--- config.mk ---
export PLATFORM = asap7
export DESIGN_NAME = instr_fetch_unit
export DESIGN_NICKNAME = d
export VERILOG_FILES = /design/src/rtl/instr_fetch_unit.sv
export SDC_FILE = /design/constraint.sdc
export NUM_CORES = 1
export LEC_CHECK = 0
export BUFFER_PORTS_ARGS = -buffer_cell BUFx2_ASAP7_75t_R
export CAP_MARGIN = 20
export CORE_ASPECT_RATIO = 1.5
export CORE_UTILIZATION = 40
export CORNER = WC
export DETAILED_ROUTE_END_ITERATION = 6
export GPL_TIMING_DRIVEN = 0
export PLACE_DENSITY = 0.62
export SYNTH_ARGS = -nofsm -noshare
export SYNTH_HDL_FRONTEND = slang
export SYNTH_SLANG_ARGS = --single-unit
--- constraint.sdc ---
# times in ps, capacitances in fF
create_clock -name clk -period 870 [get_ports clk]
set_input_delay 130.5 -clock clk [delete_from_list [all_inputs] [get_ports clk]]
set_output_delay 130.5 -clock clk [all_outputs]
set_load 2 [all_outputs]
--- src/rtl/instr_fetch_unit.sv ---
// Instruction fetch unit: keeps the program counter and issues one
// instruction-memory request at a time. It holds each fetched word until
// the downstream stage accepts it, then moves to pc+4 or to the branch target.
//
// Handshakes:
//   imem side : a request is offered while imem_req=1 and is transferred on a
//               rising edge where imem_req=1 and imem_gnt=1. Read data is taken
//               on the first imem_rvalid=1 after the grant. imem_rvalid is
//               ignored at any other time.
//   downstream: an instruction is offered while instr_valid=1 and is accepted
//               on a rising edge where instr_valid=1 and stall=0.
module instr_fetch_unit #(
    parameter logic [31:0] RESET_PC = 32'h0000_0000
) (
    input  logic        clk,
    input  logic        rst_n,
    input  logic        PCSrc,
    input  logic [31:0] branch_target,
    input  logic        stall,
    output logic        imem_req,
    output logic [31:0] imem_addr,
    input  logic        imem_gnt,
    input  logic        imem_rvalid,
    input  logic [31:0] imem_rdata,
    output logic        instr_valid,
    output logic [31:0] instr,
    output logic [31:0] instr_pc,
    output logic [31:0] pc_plus4,
    output logic        fetch_err,
    output logic [31:0] fetch_count,
    output logic [2:0]  dbg_state_o
);

    typedef enum logic [2:0] {
        S_IDLE = 3'd0,
        S_REQ  = 3'd1,
        S_WAIT = 3'd2,
        S_HOLD = 3'd3,
        S_ERR  = 3'd4
    } state_t;

    state_t      state_q;
    logic [31:0] pc_q;
    logic [31:0] instr_q;
    logic [31:0] instr_pc_q;
    logic        instr_valid_q;
    logic        fetch_err_q;
    logic [31:0] fetch_count_q;
    logic        imem_req_q;

    logic [31:0] pc_plus4_d;
    logic [31:0] pc_next_d;
    logic        redirect_bad_d;

    // Next-PC selection; only consulted on an accept edge.
    always_comb begin
        pc_plus4_d     = pc_q + 32'd4;
        redirect_bad_d = PCSrc && (branch_target[1:0] != 2'b00);
        pc_next_d      = PCSrc ? branch_target : pc_plus4_d;
    end

    // Fetch sequencer: state, PC, captured instruction and counters.
    always_ff @(posedge clk) begin
        if (!rst_n) begin
            state_q       <= S_IDLE;
            pc_q          <= RESET_PC;
            instr_q       <= 32'h0;
            instr_pc_q    <= 32'h0;
            instr_valid_q <= 1'b0;
            fetch_err_q   <= 1'b0;
            fetch_count_q <= 32'h0;
            imem_req_q    <= 1'b0;
        end else begin
            case (state_q)
                S_IDLE: begin
                    state_q    <= S_REQ;
                    imem_req_q <= 1'b1;
                end
                S_REQ: begin
                    if (imem_gnt) begin
                        state_q    <= S_WAIT;
                        imem_req_q <= 1'b0;
                    end
                end
                S_WAIT: begin
                    if (imem_rvalid) begin
                        instr_q       <= imem_rdata;
                        instr_pc_q    <= pc_q;
                        instr_valid_q <= 1'b1;
                        state_q       <= S_HOLD;
                    end
                end
                S_HOLD: begin
                    if (!stall) begin
                        instr_valid_q <= 1'b0;
                        fetch_count_q <= fetch_count_q + 32'd1;
                        if (redirect_bad_d) begin
                            // Misaligned target: keep pc and park until reset.
                            fetch_err_q <= 1'b1;
                            state_q     <= S_ERR;
                        end else begin
                            pc_q       <= pc_next_d;
                            imem_req_q <= 1'b1;
                            state_q    <= S_REQ;
                        end
                    end
                end
                S_ERR: begin
                    state_q <= S_ERR;
                end
                default: begin
                    state_q    <= S_IDLE;
                    imem_req_q <= 1'b0;
                end
            endcase
        end
    end

    assign imem_req    = imem_req_q;
    assign imem_addr   = pc_q;
    assign instr_valid = instr_valid_q;
    assign instr       = instr_q;
    assign instr_pc    = instr_pc_q;
    assign pc_plus4    = pc_plus4_d;
    assign fetch_err   = fetch_err_q;
    assign fetch_count = fetch_count_q;
    assign dbg_state_o = state_q;

endmodule
--- asap7_excerpts/config.mk ---
# Some lines of asap7/config.mk
# The design's config.mk overrides what is set with ?=.
export DONT_USE_CELLS          = *x1p*_ASAP7* *xp*_ASAP7*
export DONT_USE_CELLS          += SDF* ICG*
export MIN_ROUTING_LAYER       ?= M2
export MIN_CLK_ROUTING_LAYER   ?= M4
export MAX_ROUTING_LAYER       ?= M7
--- asap7_excerpts/tech.lef ---
# Some lines of asap7/lef/asap7_tech_1x_201209.lef
LAYER M1
  TYPE ROUTING ;
  DIRECTION VERTICAL ;
  PITCH 0.036 ;
  WIDTH 0.018 ;
END M1
LAYER M2
  TYPE ROUTING ;
  DIRECTION HORIZONTAL ;
  WIDTH 0.018 ;
  PITCH 0.045 0.036 ;
END M2
LAYER M3
  TYPE ROUTING ;
  DIRECTION VERTICAL ;
  PITCH 0.036 ;
  WIDTH 0.018 ;
END M3
LAYER M4
  TYPE ROUTING ;
  DIRECTION HORIZONTAL ;
  PITCH 0.048 ;
  WIDTH 0.024 ;
END M4
LAYER M5
  TYPE ROUTING ;
  DIRECTION VERTICAL ;
  PITCH 0.048 ;
  WIDTH 0.024 ;
END M5
LAYER M6
  TYPE ROUTING ;
  DIRECTION HORIZONTAL ;
  PITCH 0.064 ;
  WIDTH 0.032 ;
END M6
LAYER M7
  TYPE ROUTING ;
  DIRECTION VERTICAL ;
  PITCH 0.064 ;
  WIDTH 0.032 ;
  TYPE ROUTING ;
  DIRECTION VERTICAL ;
END M7
# Some lines of asap7/lef/asap7sc7p5t_28_R_1x_220121a.lef
SITE asap7sc7p5t
  CLASS CORE ;
  SIZE 0.054 BY 0.270 ;
END asap7sc7p5t
--- asap7_excerpts/setRC.tcl ---
# Some lines of asap7/setRC.tcl
# kohm/um and fF/um, for estimates until the routed wires are extracted.
set_layer_rc -layer M2 -resistance 4.62311E-02 -capacitance 1.84542E-01
set_layer_rc -layer M3 -resistance 3.63251E-02 -capacitance 1.53955E-01
set_layer_rc -layer M4 -resistance 2.03083E-02 -capacitance 1.89434E-01
set_layer_rc -layer M5 -resistance 1.93005E-02 -capacitance 1.71593E-01
set_layer_rc -layer M6 -resistance 1.18619E-02 -capacitance 1.76146E-01
set_layer_rc -layer M7 -resistance 1.25311E-02 -capacitance 1.47030E-01
set_wire_rc -signal -resistance 3.23151E-02 -capacitance 1.73323E-01
set_wire_rc -clock -resistance 5.13971E-02 -capacitance 1.44549E-01
--- asap7_excerpts/cells.lib ---
/* Parts of the Liberty data used for synthesis and timing (excerpt, values as in the source).
   Cells: for some kinds of gate, the type with the most total area after synthesis (run 1). Some
   cells of the worst setup path after synthesis (run 1) are included. Some of that path's arcs have
   their delay table, with only the index points near the path's slews and loads. All files have the
   units and conditions of the first. Other cells, attributes and tables are omitted. */
/* asap7/lib/NLDM/asap7sc7p5t_AO_RVT_SS_nldm_211120.lib.gz */
library (asap7sc7p5t_AO_RVT_SS_nldm_211120) {
  delay_model : table_lookup;
  capacitive_load_unit (1,ff);
  leakage_power_unit : "1pW";
  time_unit : "1ps";
  voltage_unit : "1V";
  nom_temperature : 100;
  nom_voltage : 0.63;
  operating_conditions (PVT_0P63V_100C) {
    process : 1;
    temperature : 100;
    voltage : 0.63;
  }
  lu_table_template (delay_template_7x7_x1) {
    variable_1 : input_net_transition;
    variable_2 : total_output_net_capacitance;
  }
  cell (AOI21x1_ASAP7_75t_R) {
    area : 0.11664;
    pin (Y) {
      direction : output;
      function : "(!A1 * !B) + (!A2 * !B)";
      max_capacitance : 23.04;
      timing () {
        related_pin : "A2";
        timing_sense : negative_unate;
        timing_type : combinational;
        cell_rise (delay_template_7x7_x1) {
          index_1 ("20, 40");
          index_2 ("1.44, 2.88");
          values ( \
            "23.4439, 32.6812", \
            "28.1972, 37.7186" \
          );
        }
      }
    }
    pin (A1) {
      direction : input;
      capacitance : 1.02945;
    }
    pin (A2) {
      direction : input;
      capacitance : 0.885352;
    }
    pin (B) {
      direction : input;
      capacitance : 1.06635;
    }
  }
}
/* asap7/lib/NLDM/asap7sc7p5t_INVBUF_RVT_SS_nldm_220122.lib.gz */
library (asap7sc7p5t_INVBUF_RVT_SS_nldm_211120) {
  lu_table_template (delay_template_7x7_x1) {
    variable_1 : input_net_transition;
    variable_2 : total_output_net_capacitance;
  }
  cell (BUFx2_ASAP7_75t_R) {
    area : 0.0729;
    leakage_power () {
      value : 1885.9;
    }
    pin (Y) {
      direction : output;
      function : "A";
      max_capacitance : 92.16;
    }
    pin (A) {
      direction : input;
      capacitance : 0.5065;
    }
  }
  cell (BUFx6f_ASAP7_75t_R) {
    area : 0.1458;
    pin (Y) {
      direction : output;
      function : "A";
      max_capacitance : 184.32;
      timing () {
        related_pin : "A";
        timing_sense : positive_unate;
        timing_type : combinational;
        cell_fall (delay_template_7x7_x1) {
          index_1 ("40, 80");
          index_2 ("2.88, 5.76, 11.52");
          values ( \
            "35.6888, 39.0962, 44.7122", \
            "45.8207, 49.4843, 55.4354" \
          );
        }
      }
    }
    pin (A) {
      direction : input;
      capacitance : 1.11924;
    }
  }
}
/* asap7/lib/NLDM/asap7sc7p5t_OA_RVT_SS_nldm_211120.lib.gz */
library (asap7sc7p5t_OA_RVT_SS_nldm_211120) {
  cell (OA211x2_ASAP7_75t_R) {
    area : 0.11664;
    leakage_power () {
      value : 2244.72;
    }
    pin (Y) {
      direction : output;
      function : "(A1 * B * C) + (A2 * B * C)";
      max_capacitance : 92.16;
    }
    pin (A1) {
      direction : input;
      capacitance : 0.452518;
    }
    pin (A2) {
      direction : input;
      capacitance : 0.481403;
    }
    pin (B) {
      direction : input;
      capacitance : 0.364942;
    }
    pin (C) {
      direction : input;
      capacitance : 0.375156;
    }
  }
}
/* asap7/lib/NLDM/asap7sc7p5t_SEQ_RVT_SS_nldm_220123.lib */
library (asap7sc7p5t_SEQ_RVT_SS_nldm_220123) {
  lu_table_template (delay_template_7x7) {
    variable_1 : input_net_transition;
    variable_2 : total_output_net_capacitance;
  }
  cell (DFFHQNx1_ASAP7_75t_R) {
    area : 0.2916;
    leakage_power () {
      value : 3148.24;
    }
    pin (QN) {
      direction : output;
      function : "IQN";
      max_capacitance : 46.08;
      timing () {
        related_pin : "CLK";
        timing_sense : non_unate;
        timing_type : rising_edge;
        cell_fall (delay_template_7x7) {
          index_1 ("5, 10, 20");
          index_2 ("1.44, 2.88, 5.76");
          values ( \
            "77.2515, 90.3294, 109.369", \
            "79.0601, 92.1511, 111.196", \
            "82.6789, 95.7604, 114.813" \
          );
        }
      }
    }
    pin (CLK) {
      direction : input;
      capacitance : 0.446638;
    }
    pin (D) {
      direction : input;
      capacitance : 0.524726;
    }
    ff (IQN,IQNN) {
      clocked_on : "CLK";
      next_state : "!D";
    }
  }
}
/* asap7/lib/NLDM/asap7sc7p5t_SIMPLE_RVT_SS_nldm_211120.lib.gz */
library (asap7sc7p5t_SIMPLE_RVT_SS_nldm_211120) {
  lu_table_template (delay_template_7x7_x1) {
    variable_1 : input_net_transition;
    variable_2 : total_output_net_capacitance;
  }
  cell (OR4x1_ASAP7_75t_R) {
    area : 0.10206;
    pin (Y) {
      direction : output;
      function : "(A) + (B) + (C) + (D)";
      max_capacitance : 46.08;
      timing () {
        related_pin : "A";
        timing_sense : positive_unate;
        timing_type : combinational;
        cell_fall (delay_template_7x7_x1) {
          index_1 ("20, 40");
          index_2 ("1.44, 2.88, 5.76");
          values ( \
            "58.6737, 68.78, 85.5284", \
            "63.5329, 73.6193, 90.342" \
          );
        }
      }
      timing () {
        related_pin : "D";
        timing_sense : positive_unate;
        timing_type : combinational;
        cell_fall (delay_template_7x7_x1) {
          index_1 ("5, 10, 20");
          index_2 ("0.72, 1.44");
          values ( \
            "56.8821, 63.1783", \
            "57.9101, 64.2198", \
            "59.705, 66.0229" \
          );
        }
      }
    }
    pin (A) {
      direction : input;
      capacitance : 0.553988;
    }
    pin (B) {
      direction : input;
      capacitance : 0.50988;
    }
    pin (C) {
      direction : input;
      capacitance : 0.505853;
    }
    pin (D) {
      direction : input;
      capacitance : 0.524946;
    }
  }
  cell (OR4x2_ASAP7_75t_R) {
    area : 0.11664;
    pin (Y) {
      direction : output;
      function : "(A) + (B) + (C) + (D)";
      max_capacitance : 92.16;
      timing () {
        related_pin : "B";
        timing_sense : positive_unate;
        timing_type : combinational;
        cell_fall (delay_template_7x7_x1) {
          index_1 ("20, 40, 80");
          index_2 ("2.88, 5.76");
          values ( \
            "77.3564, 88.7897", \
            "81.2867, 92.6951", \
            "89.7915, 101.132" \
          );
        }
      }
    }
    pin (A) {
      direction : input;
      capacitance : 0.552405;
    }
    pin (B) {
      direction : input;
      capacitance : 0.507768;
    }
    pin (C) {
      direction : input;
      capacitance : 0.505396;
    }
    pin (D) {
      direction : input;
      capacitance : 0.523285;
    }
  }
}
**Use of the excerpt's cells after synthesis (run 1)**

Cells by type:

| library cell | number | area (µm²) |
|---|---|---|
| DFFHQNx1 | 134 | 39.074 |
| BUFx2 | 117 | 8.529 |
| OA211x2 | 73 | 8.515 |
| OR4x1 | 31 | 3.164 |
| AOI21x1 | 9 | 1.050 |
| BUFx6f | 2 | 0.292 |
| OR4x2 | 1 | 0.117 |
| other types (26) | 522 | 43.988 |
| total | 889 | 104.728 |

**Worst setup path after synthesis (run 1), arc by arc**

Ideal clock, no wire load.

- Path kind: flip-flop to output port
- Launch clock arrival: 0.0 ps

Arc by arc:

| library cell | pins | transitions | input transition (ps) | load (fF) | arc delay (ps) |
|---|---|---|---|---|---|
| DFFHQNx1 | CLK->QN | rise->fall | 0.0 | 2.95 | 89.0 |
| BUFx4f | A->Y | fall->fall | 55.6 | 5.46 | 46.7 |
| OR4x1 | A->Y | fall->fall | 22.2 | 1.52 | 59.8 |
| OR4x2 | B->Y | fall->fall | 31.5 | 4.38 | 85.5 |
| BUFx6f | A->Y | fall->fall | 43.7 | 6.97 | 41.3 |
| OR4x1 | D->Y | fall->fall | 19.8 | 0.88 | 61.1 |
| AOI21x1 | A2->Y | fall->rise | 24.7 | 2.47 | 31.2 |

- Arrival time: 414.5 ps
- Required time: 739.5 ps
- Slack: 325.0 ps

==> flow_summary.ini, run 1 <==
[synth]
syn_nets = 959
synth_compound_area_share_pct = 19.7
yosys.cell_types.count = 33
ys_ff_latch = 134
synth_comb_area_leader = simple AND/OR/NAND/NOR gates
yosysWarnings = 1
syn_avg_cell_area_sq_um = 0.118
synthAdderAreaFrac_pct = 0.125
synth-xor-area-share_pct = 3.52
syn_area_sq_um = 105
syn_inst = 889
ys_seq_area_share_pct = 37.3
synth-simple-area-share_pct = 24.4

[power]
p_seq_share_pct = 44.1
clkPwrFrac_pct = 46.0
p_sw_uw = 74.7
swShare_pct = 21.8
power_uw = 343
power_density_nw_per_um2 = 2600
intPower_uw = 266
comb_power_share_pct = 9.9
ir_worst_vdd_mv = 1.07
leakage_nw = 2040

[global_route]
grt_usage_pct = 10.4
grt_remaining_overflow = 0
grt_max_degree = 17
grt_pass1_vias = 7955
grt_pass1_wl_mm = 4.27

[cells_and_area]
layout_commonest_cell = BUFx2
drive_gt1_share_pct = 52.8
n_antenna_cell = 0
finalNonFillerCells = 1298
final_cell_mix = BUFx2, INVx1, DFFHQNx1
finalCoreUtilization_pct = 50.7
nNetsFinal = 1211
finalInstanceArea_sq_um = 132
area_delta_synth_final_pct = 25.6

[critical_path]
worst_path_largest_cell_delay_ps = 93
crit_chain = BUFx4f > OR4x1 > OR4x2 > BUFx6f > OR4x1 > AOI21x1 > BUFx2
cp_top_family = simple AND/OR/NAND/NOR gates
critPathCaptureType = output pin
crit_type = flop to output pin
crit_arrival_ps = 593
cpMaxStageDelayCell = OR4x2
critPathRequiredTime_ps = 740
crit_top_cell = OR4x1
start_kind = flop
path_buf_inv = 3
cp_max_fo = 10

[clock_network]
post-cts-setup-buffers = 0
clkSlewWorstSetupHoldPaths_ps = 22
cts_tree = done
cts_resized = 0
cts_max_level = 4
clk_latency_ps = 126
clkSinkCount = 134
numCtsBuffers = 17
clockBufferDepth = 2
ctsHoldBuffers = 0
cts-root-buf = BUFx4

[drt]
dr_wl_m4_microns = 274
route.detailed.drc = 0
drt_wl_total_mm = 2.91
drtIter0Drc = 138
top_layer = M5
first_pass_iters = 4
via_per_inst = 6.54
drt-m2-wl_mm = 1.02
wl_per_cell_microns = 2.24
ant_nets = 0
m3_length_mm = 1.48
via_count = 8493

[sta]
finalSetupViolCount = 0
finalWorstSetupSlack_ps = 146
finalCritPeriodShare_pct = 83.2
rsz0062_at_grt = false
finalHoldViolCount = 0
fin_tns_setup_ps = 0
max_freq_mhz = 1380
final.min_clock_period_ps = 724
relSlewSlack_pct = 55.7
whs_ps = 47.5
worstMarginPinSlew_ps = 142
finalMaxSlewViolations = 0
fin_skew_ps = 8.51

[die]
die_x_microns = 15.2
fp-row-count = 73
core_area_sq_um = 260
dieArea_sq_um = 332
die_y_microns = 21.8
ioPinCount = 236
start_util_pct = 40.3

[outcome]
outcome = complete, no violations

[min_path]
hp-class = primary input to flop

[job]
max_cap_violations = 0

[placed_design]
place_ws_ps = 279
place_area_sq_um = 126
portBuffers = 233
gp_congestion = 0.554
dpl.cell_count = 1268
dp_hpwl_mm = 2.30
==> cell usage after synthesis <==
cell type	instances	area (sq um)
INVx1	149	6.52
DFFHQNx1	134	39.1
BUFx2	117	8.53
OA211x2	73	8.51
OR2x2	48	4.20
NAND2x1	44	3.85
AND3x1	42	3.67
OR3x1	42	3.67
OA21x2	39	3.98
AND2x2	33	2.89
AO21x1	32	2.80
OR4x1	31	3.16
XNOR2x2	22	3.53
NOR2x1	11	0.962
AO22x1	10	1.31
AOI21x1	9	1.05
OAI21x1	9	1.05
NOR3x1	7	1.12
OR5x1	7	0.816
AND4x1	6	0.612
AO32x1	5	0.583
AND5x1	4	0.467
AO31x2	3	0.700
BUFx3	2	0.175
BUFx6f	2	0.292
AO221x1	1	0.146
AO222x2	1	0.175
AO22x2	1	0.146
AOI221x1	1	0.204
BUFx4f	1	0.117
MAJx2	1	0.131
OR4x2	1	0.117
XOR2x2	1	0.160
==> flip-flops by register name (all words and copies together) (netlist names) <==
register / count
fetch_count: 32
imem_addr: 32
instr: 32
instr_pc: 32
dbg_state_o: 3
fetch_err: 1
imem_req: 1
instr_valid: 1
==> worst register-to-register path, stage by stage, from the launching register on <==
cell,delay [ps]
DFFHQNx1,73
BUFx2,51
INVx1,26
BUFx3,43
AND4x1,64
AND5x1,100
AO31x2,49
OA211x2,37
BUFx2,26
==> logic make-up (layout without fill, tap and decap cells) <==
logic type,Yosys count,count (layout)
compound gates,184,184
simple gates,276,276
xor+xnor,23,23
flops,134,134
fa+ha+maj,1,1
buf+inv,271,534
==> final timing paths <==
kind / startpoint / cells past startpoint / slack (ps) / endpoint
worst max-delay path: imem_addr[2] / 7 / 146 / pc_plus4[27]
worst min-delay path: branch_target[26] / 2 / 47 / imem_addr[26]
worst max register to register: dbg_state_o[0] / 8 / 382 / fetch_count[30]
worst min register to register: fetch_err / 2 / 102 / fetch_err
==> layout make-up <==
class	instances	area, sq um
Fill cell	1497	128
Multi-Input combinational cell	484	50.0
Sequential cell	134	39.1
Timing Repair Buffer	233	17.0
Buffer	122	9.11
Inverter	149	6.52
Clock buffer	27	5.31
Tap cell	146	4.26
Clock inverter	3	0.277
==> routing by layer <==
metal | vias to the layer above | GRT usage [%]
M7 | - | 0
M6 | 0 | 0
M5 | 0 | 3.52
M4 | 141 | 4.16
M3 | 463 | 22.5
M2 | 4491 | 20.1
M1 | 3398 | -
==> power by group through the flow <==
stage          registers [mW]  logic (mW)  clock network [mW]
2_1_floorplan           0.156      0.0222                   0
3_3_place_gp            0.156      0.0341                   0
3_5_place_dp            0.156      0.0341                   0
4_1_cts                 0.151      0.0343               0.159
5_1_grt                 0.151      0.0357               0.164
6_report                0.151      0.0339               0.157
No activity file was read; power rests on OpenSTA's default activity.
==> inputs of run 2 (changes only) <==
Clock period 870 ps to 670 ps, I/O delays scaled along.
==> run 2 against run 1 <==
Net effect: register-to-register slack got worse by 200 ps; non-clock buffer count rose by 14; sequential cell count did not move; via count rose by 0.78%; final cell count rose by 1.1%; clock skew fell by 0.56 ps; clock-buffer cell count did not move; clock power rose by 30%; total power rose by 30%; utilization rose by 0.57 points; worst setup slack got worse by 140 ps.
==> flow_summary.ini, run 2 (same netlist as run 1, synthesis figures left out) <==
[clock_network]
cts-root-buf = BUFx4
clkSlewWorstSetupHoldPaths_ps = 22
cts_max_level = 4
ctsHoldBuffers = 0
clkSinkCount = 134
clockBufferDepth = 2
cts_tree = done
numCtsBuffers = 17
clk_latency_ps = 125

[global_route]
grt_pass1_vias = 8027
grt_use_m4_pct = 4.16
gr-usage-m2_pct = 20.1
grt_busiest_layer = M3
grt_pass1_wl_mm = 4.30
grt_util_m3_pct = 22.8
grt_usage_pct = 10.4
grt_remaining_overflow = 0
grt_max_degree = 17

[placed_design]
dpl.cell_count = 1268
gp_congestion = 0.554
portBuffers = 233
dp_hpwl_mm = 2.30

[cells_and_area]
nFillCells = 1512
finalNonFillerCells = 1312
area_delta_synth_final_pct = 27.0
nNetsFinal = 1225
n_antenna_cell = 0
final_cell_mix = BUFx2, INVx1, DFFHQNx1
drive_gt1_share_pct = 53.4
layout_commonest_cell = BUFx2

[sta]
finalCritPeriodShare_pct = 99.4
relSlewSlack_pct = 54.9
rsz0062_at_grt = true
fin_skew_ps = 7.96
final.min_clock_period_ps = 666
max_freq_mhz = 1500
worstMarginPinSlew_ps = 144
finalSetupViolCount = 0
finalHoldViolCount = 0
finalMaxSlewViolations = 0

[drt]
ant_nets = 0
drtIter0Drc = 143
route.detailed.drc = 0
via_count = 8559
via_per_inst = 6.52
first_pass_iters = 4
wl_per_cell_microns = 2.23
drt_wl_total_mm = 2.93

[critical_path]
crit_arrival_ps = 565
cpMaxStageDelayCell = OR4x2
r2r_end = fetch_count[30]
reg2reg_from = dbg_state_o[0]
cp_top_family = simple AND/OR/NAND/NOR gates
ff2ff_path_depth = 8
rrSetupSlack_ps = 180
path_buf_inv = 3
crit_chain = BUFx6f > OR4x1 > OR4x2 > BUFx3 > OR4x1 > XNOR2x2 > BUFx6f
cp-endpoint = pc_plus4[22]
worst_path_largest_cell_delay_ps = 88
cp_max_fo = 5
critPathCaptureType = output pin
critPathRequiredTime_ps = 570
crit_type = flop to output pin
path_depth = 7
start_kind = flop
cp-startpoint = imem_addr[3]

[die]
core_area_sq_um = 260
die_y_microns = 21.8
fp-row-count = 73
start_util_pct = 40.3
ioPinCount = 236
dieArea_sq_um = 332
die_x_microns = 15.2

[job]
max_cap_violations = 0

[min_path]
hp-class = primary input to flop
worst_hold_path.num_cells = 2

[power]
power_uw = 444
leakage_nw = 2080
ir_worst_vdd_mv = 1.39
power_density_nw_per_um2 = 3340

[outcome]
outcome = complete, no violations
run 2: changes by cell type in the layout (fill, tap and decap cells not counted):
cell | previous run | this run
BUFx6f | 2 | 6
BUFx3 | 2 | 7
NOR3x2 | 0 | 1
BUFx4f | 3 | 2
NOR3x1 | 7 | 6
BUFx2 | 353 | 359
run 2: worst min path at each step:
stage                 endpoint  slack, ps              start
2_1_floorplan  fetch_count[16]         97    fetch_count[16]
3_3_place_gp         fetch_err        102          fetch_err
3_5_place_dp         fetch_err        102          fetch_err
4_1_cts          imem_addr[26]         15  branch_target[26]
5_1_grt          imem_addr[26]         11  branch_target[26]
6_report         imem_addr[26]         19  branch_target[26]
run 2: power breakdown:
group | internal (mW) | total, mW | switching, mW | leakage, nW
sequential | 0.194 | 0.196 | 0.00195 | 340
clock | 0.130 | 0.204 | 0.0741 | 113
combinational | 0.0216 | 0.0439 | 0.0206 | 1630
total | 0.345 | 0.444 | 0.0967 | 2080
run 2: per-stage QoR:
stage	utilization (%)	setup TNS, ps	hold WS, ps	worst slack [ps]	area [sq um]
finish	51.2	0	19.3	4.18	133
global route	51.2	-54.7	10.5	-12.6	133
CTS	51.2	-82.2	14.9	-14.0	133
global placement	48.5	0	102	109	126
floorplan	-	0	96.7	155	105
detailed placement	48.5	0	102	109	126
run 2: worst register-to-register path, stage delays in order (launching register included):
cell      delay, ps
DFFHQNx1         73
BUFx2            51
INVx1            26
BUFx3            43
AND4x1           65
AND5x1          100
AO31x2           49
OA211x2          37
BUFx2            26
run 2: what timing repair did:
action,in CTS,in global routing
gates resized for setup,12,1
pin swaps,5,4
setup endpoints to repair,11,16
setup buffers,11,4
cloned,0,0
run 2: per-layer routing:
| metal | vias to the layer above | wire [microns] |
|---|---|---|
| M1 | 3426 | - |
| M2 | 4497 | 1010 |
| M3 | 491 | 1500 |
| M4 | 145 | 289 |
| M5 | 0 | 134 |
| M6 | 0 | 0 |
| M7 | - | 0 |
run 2: cell type report:
class / count / area [sq um] / area share [%]
Multi-Input combinational cell: 484 / 50.2 / 37.7
Sequential cell: 134 / 39.1 / 29.4
Timing Repair Buffer: 248 / 18.4 / 13.9
Buffer: 121 / 9.01 / 6.77
Inverter: 149 / 6.52 / 4.90
Clock buffer: 27 / 5.31 / 3.99
Tap cell: 146 / 4.26 / 3.20
Clock inverter: 3 / 0.277 / 0.208
==> inputs of run 3 (changes only) <==
Settings changed: CTS_BUF_LIST set to BUFx4_ASAP7_75t_R, SLEW_MARGIN set to 20, TNS_END_PERCENT set to 1.
==> run 3 against run 2 <==
Net effect: wire length rose by 0.20%; sequential cell count did not move; register-to-register slack got worse by 3 ps; first-iteration DRC count did not move; largest cell class unchanged; critical path type unchanged.
==> flow_summary.ini, run 3 (same netlist as run 1, synthesis figures left out) <==
[critical_path]
reg2reg_from = dbg_state_o[0]
crit_type = flop to output pin
cp_top_family = simple AND/OR/NAND/NOR gates
ff2ff_path_depth = 8
cp_max_fo = 5
crit_chain = BUFx6f > OR4x1 > OR4x2 > BUFx3 > OR4x1 > XNOR2x2 > BUFx6f
crit_arrival_ps = 555
path_buf_inv = 3
rrSetupSlack_ps = 177
r2r_end = fetch_count[30]
critPathRequiredTime_ps = 570
start_kind = flop
worst_path_largest_cell_delay_ps = 88
cpMaxStageDelayCell = OR4x2
critPathCaptureType = output pin

[global_route]
grt_max_degree = 17
grt_usage_pct = 10.4
grt_pass1_wl_mm = 4.29
grt_pass1_vias = 7999
grt_remaining_overflow = 0

[cells_and_area]
final_cell_mix = BUFx2, INVx1, DFFHQNx1
finalNonFillerCells = 1312
n_antenna_cell = 0
nFillCells = 1526
finalCoreUtilization_pct = 50.1
layout_commonest_cell = BUFx2
area_delta_synth_final_pct = 24.1
nNetsFinal = 1225
drive_gt1_share_pct = 53.4
multi_input_area_sq_um = 50.2
regArea_sq_um = 39.1

[placed_design]
portBuffers = 233
place_ws_ps = 109
dp_hpwl_mm = 2.30
gp_congestion = 0.554
dpl.cell_count = 1268

[min_path]
hp-start = branch_target[26]
worst_hold_path.num_cells = 2
hp-class = primary input to flop
min_to = imem_addr[26]

[clock_network]
clockBufferDepth = 2
numCtsBuffers = 17
clkSinkCount = 134
ctsHoldBuffers = 0
clk_latency_ps = 113
clkSlewWorstSetupHoldPaths_ps = 34
cts_max_level = 4
cts-root-buf = BUFx4
cts_tree = done

[die]
start_util_pct = 40.3
die_y_microns = 21.8
fp-row-count = 73
ioPinCount = 236
core_area_sq_um = 260
dieArea_sq_um = 332
die_x_microns = 15.2

[sta]
finalSetupViolCount = 0
relSlewSlack_pct = 55.0
max_freq_mhz = 1520
worstMarginPinSlew_ps = 144
finalWorstSetupSlack_ps = 14.2
finalCritPeriodShare_pct = 97.9
final.min_clock_period_ps = 656
finalMaxSlewViolations = 0
fin_skew_ps = 8.61
rsz0062_at_grt = true
finalHoldViolCount = 0

[power]
swShare_pct = 25.7
comb_power_share_pct = 12.4
power_density_nw_per_um2 = 2720
intPower_uw = 261
p_sw_uw = 90.9
clkPwrFrac_pct = 32.4
leakage_nw = 2000
p_seq_share_pct = 55.2
ir_worst_vdd_mv = 1.11

[drt]
ant_nets = 0
first_pass_iters = 4
drtIter0Drc = 143
m3_length_mm = 1.50
drt_wl_total_mm = 2.94
route.detailed.drc = 0
drt-m2-wl_mm = 1.03
wl_per_cell_microns = 2.24
via_count = 8645
via_per_inst = 6.59
dr_wl_m4_microns = 274

[job]
max_cap_violations = 0

[outcome]
outcome = complete, no violations
-- run 3: cell count changes in the layout (fill, tap and decap cells not counted) --
cell / change
BUFx4: +19
BUFx4f: -2
BUFx2: +1
INVx2: +5
BUFx24: -2
BUFx10: -19
INVx4: +2
BUFx3: -1
BUFx6f: -3
-- run 3: worst max-delay path by stage --
stage	cells past startpoint	slack, ps	start	endpoint
floorplan	6	155	imem_addr[2]	pc_plus4[27]
global placement	7	109	imem_addr[2]	pc_plus4[27]
detailed placement	7	109	imem_addr[2]	pc_plus4[27]
CTS	7	-5	imem_addr[2]	pc_plus4[22]
global route	7	-6	imem_addr[8]	pc_plus4[25]
finish	7	14	imem_addr[3]	pc_plus4[22]
-- run 3: cell type report --
| class | count | share of cell area [%] |
|---|---|---|
| Timing Repair Buffer | 248 | 14.0 |
| Tap cell | 146 | 3.28 |
| Multi-Input combinational cell | 484 | 38.6 |
| Sequential cell | 134 | 30.1 |
| Buffer | 121 | 6.93 |
| Inverter | 149 | 5.01 |
| Clock buffer | 20 | 1.57 |
| Clock inverter | 10 | 0.572 |
-- run 3: per-stage QoR --
| stage | hold slack, ps | TNS (ps) | power [mW] | area [sq um] |
|---|---|---|---|---|
| after CTS | 26.1 | -7.18 | 0.356 | 130 |
| final | 31.1 | 0 | 0.354 | 130 |
| after detailed placement | 102 | 0 | 0.246 | 126 |
| after floorplan | 96.7 | 0 | 0.231 | 105 |
| after global routing | 20.9 | -11.3 | 0.364 | 130 |
| after global placement | 102 | 0 | 0.246 | 126 |
-- run 3: timing repair --
action                     CTS  global route
setup endpoints to repair    9            15
setup buffers               11             4
pin swaps                    4             5
resized for setup            5             1
cloned                       0             0
-- run 3: metal layers --
metal  track usage [%]  share of wire, %
M7                   0                 0
M2                20.1                35
M4                4.16               9.3
M6                   0                 0
M5                3.39               4.4
M3                22.7                51
-- run 3: power by group through the flow --
stage | logic, mW | clock network [mW] | registers, mW
finish | 0.0439 | 0.115 | 0.195
floorplan | 0.0285 | 0 | 0.202
global placement | 0.0437 | 0 | 0.203
detailed placement | 0.0438 | 0 | 0.203
CTS | 0.0442 | 0.116 | 0.195
global route | 0.0462 | 0.122 | 0.195
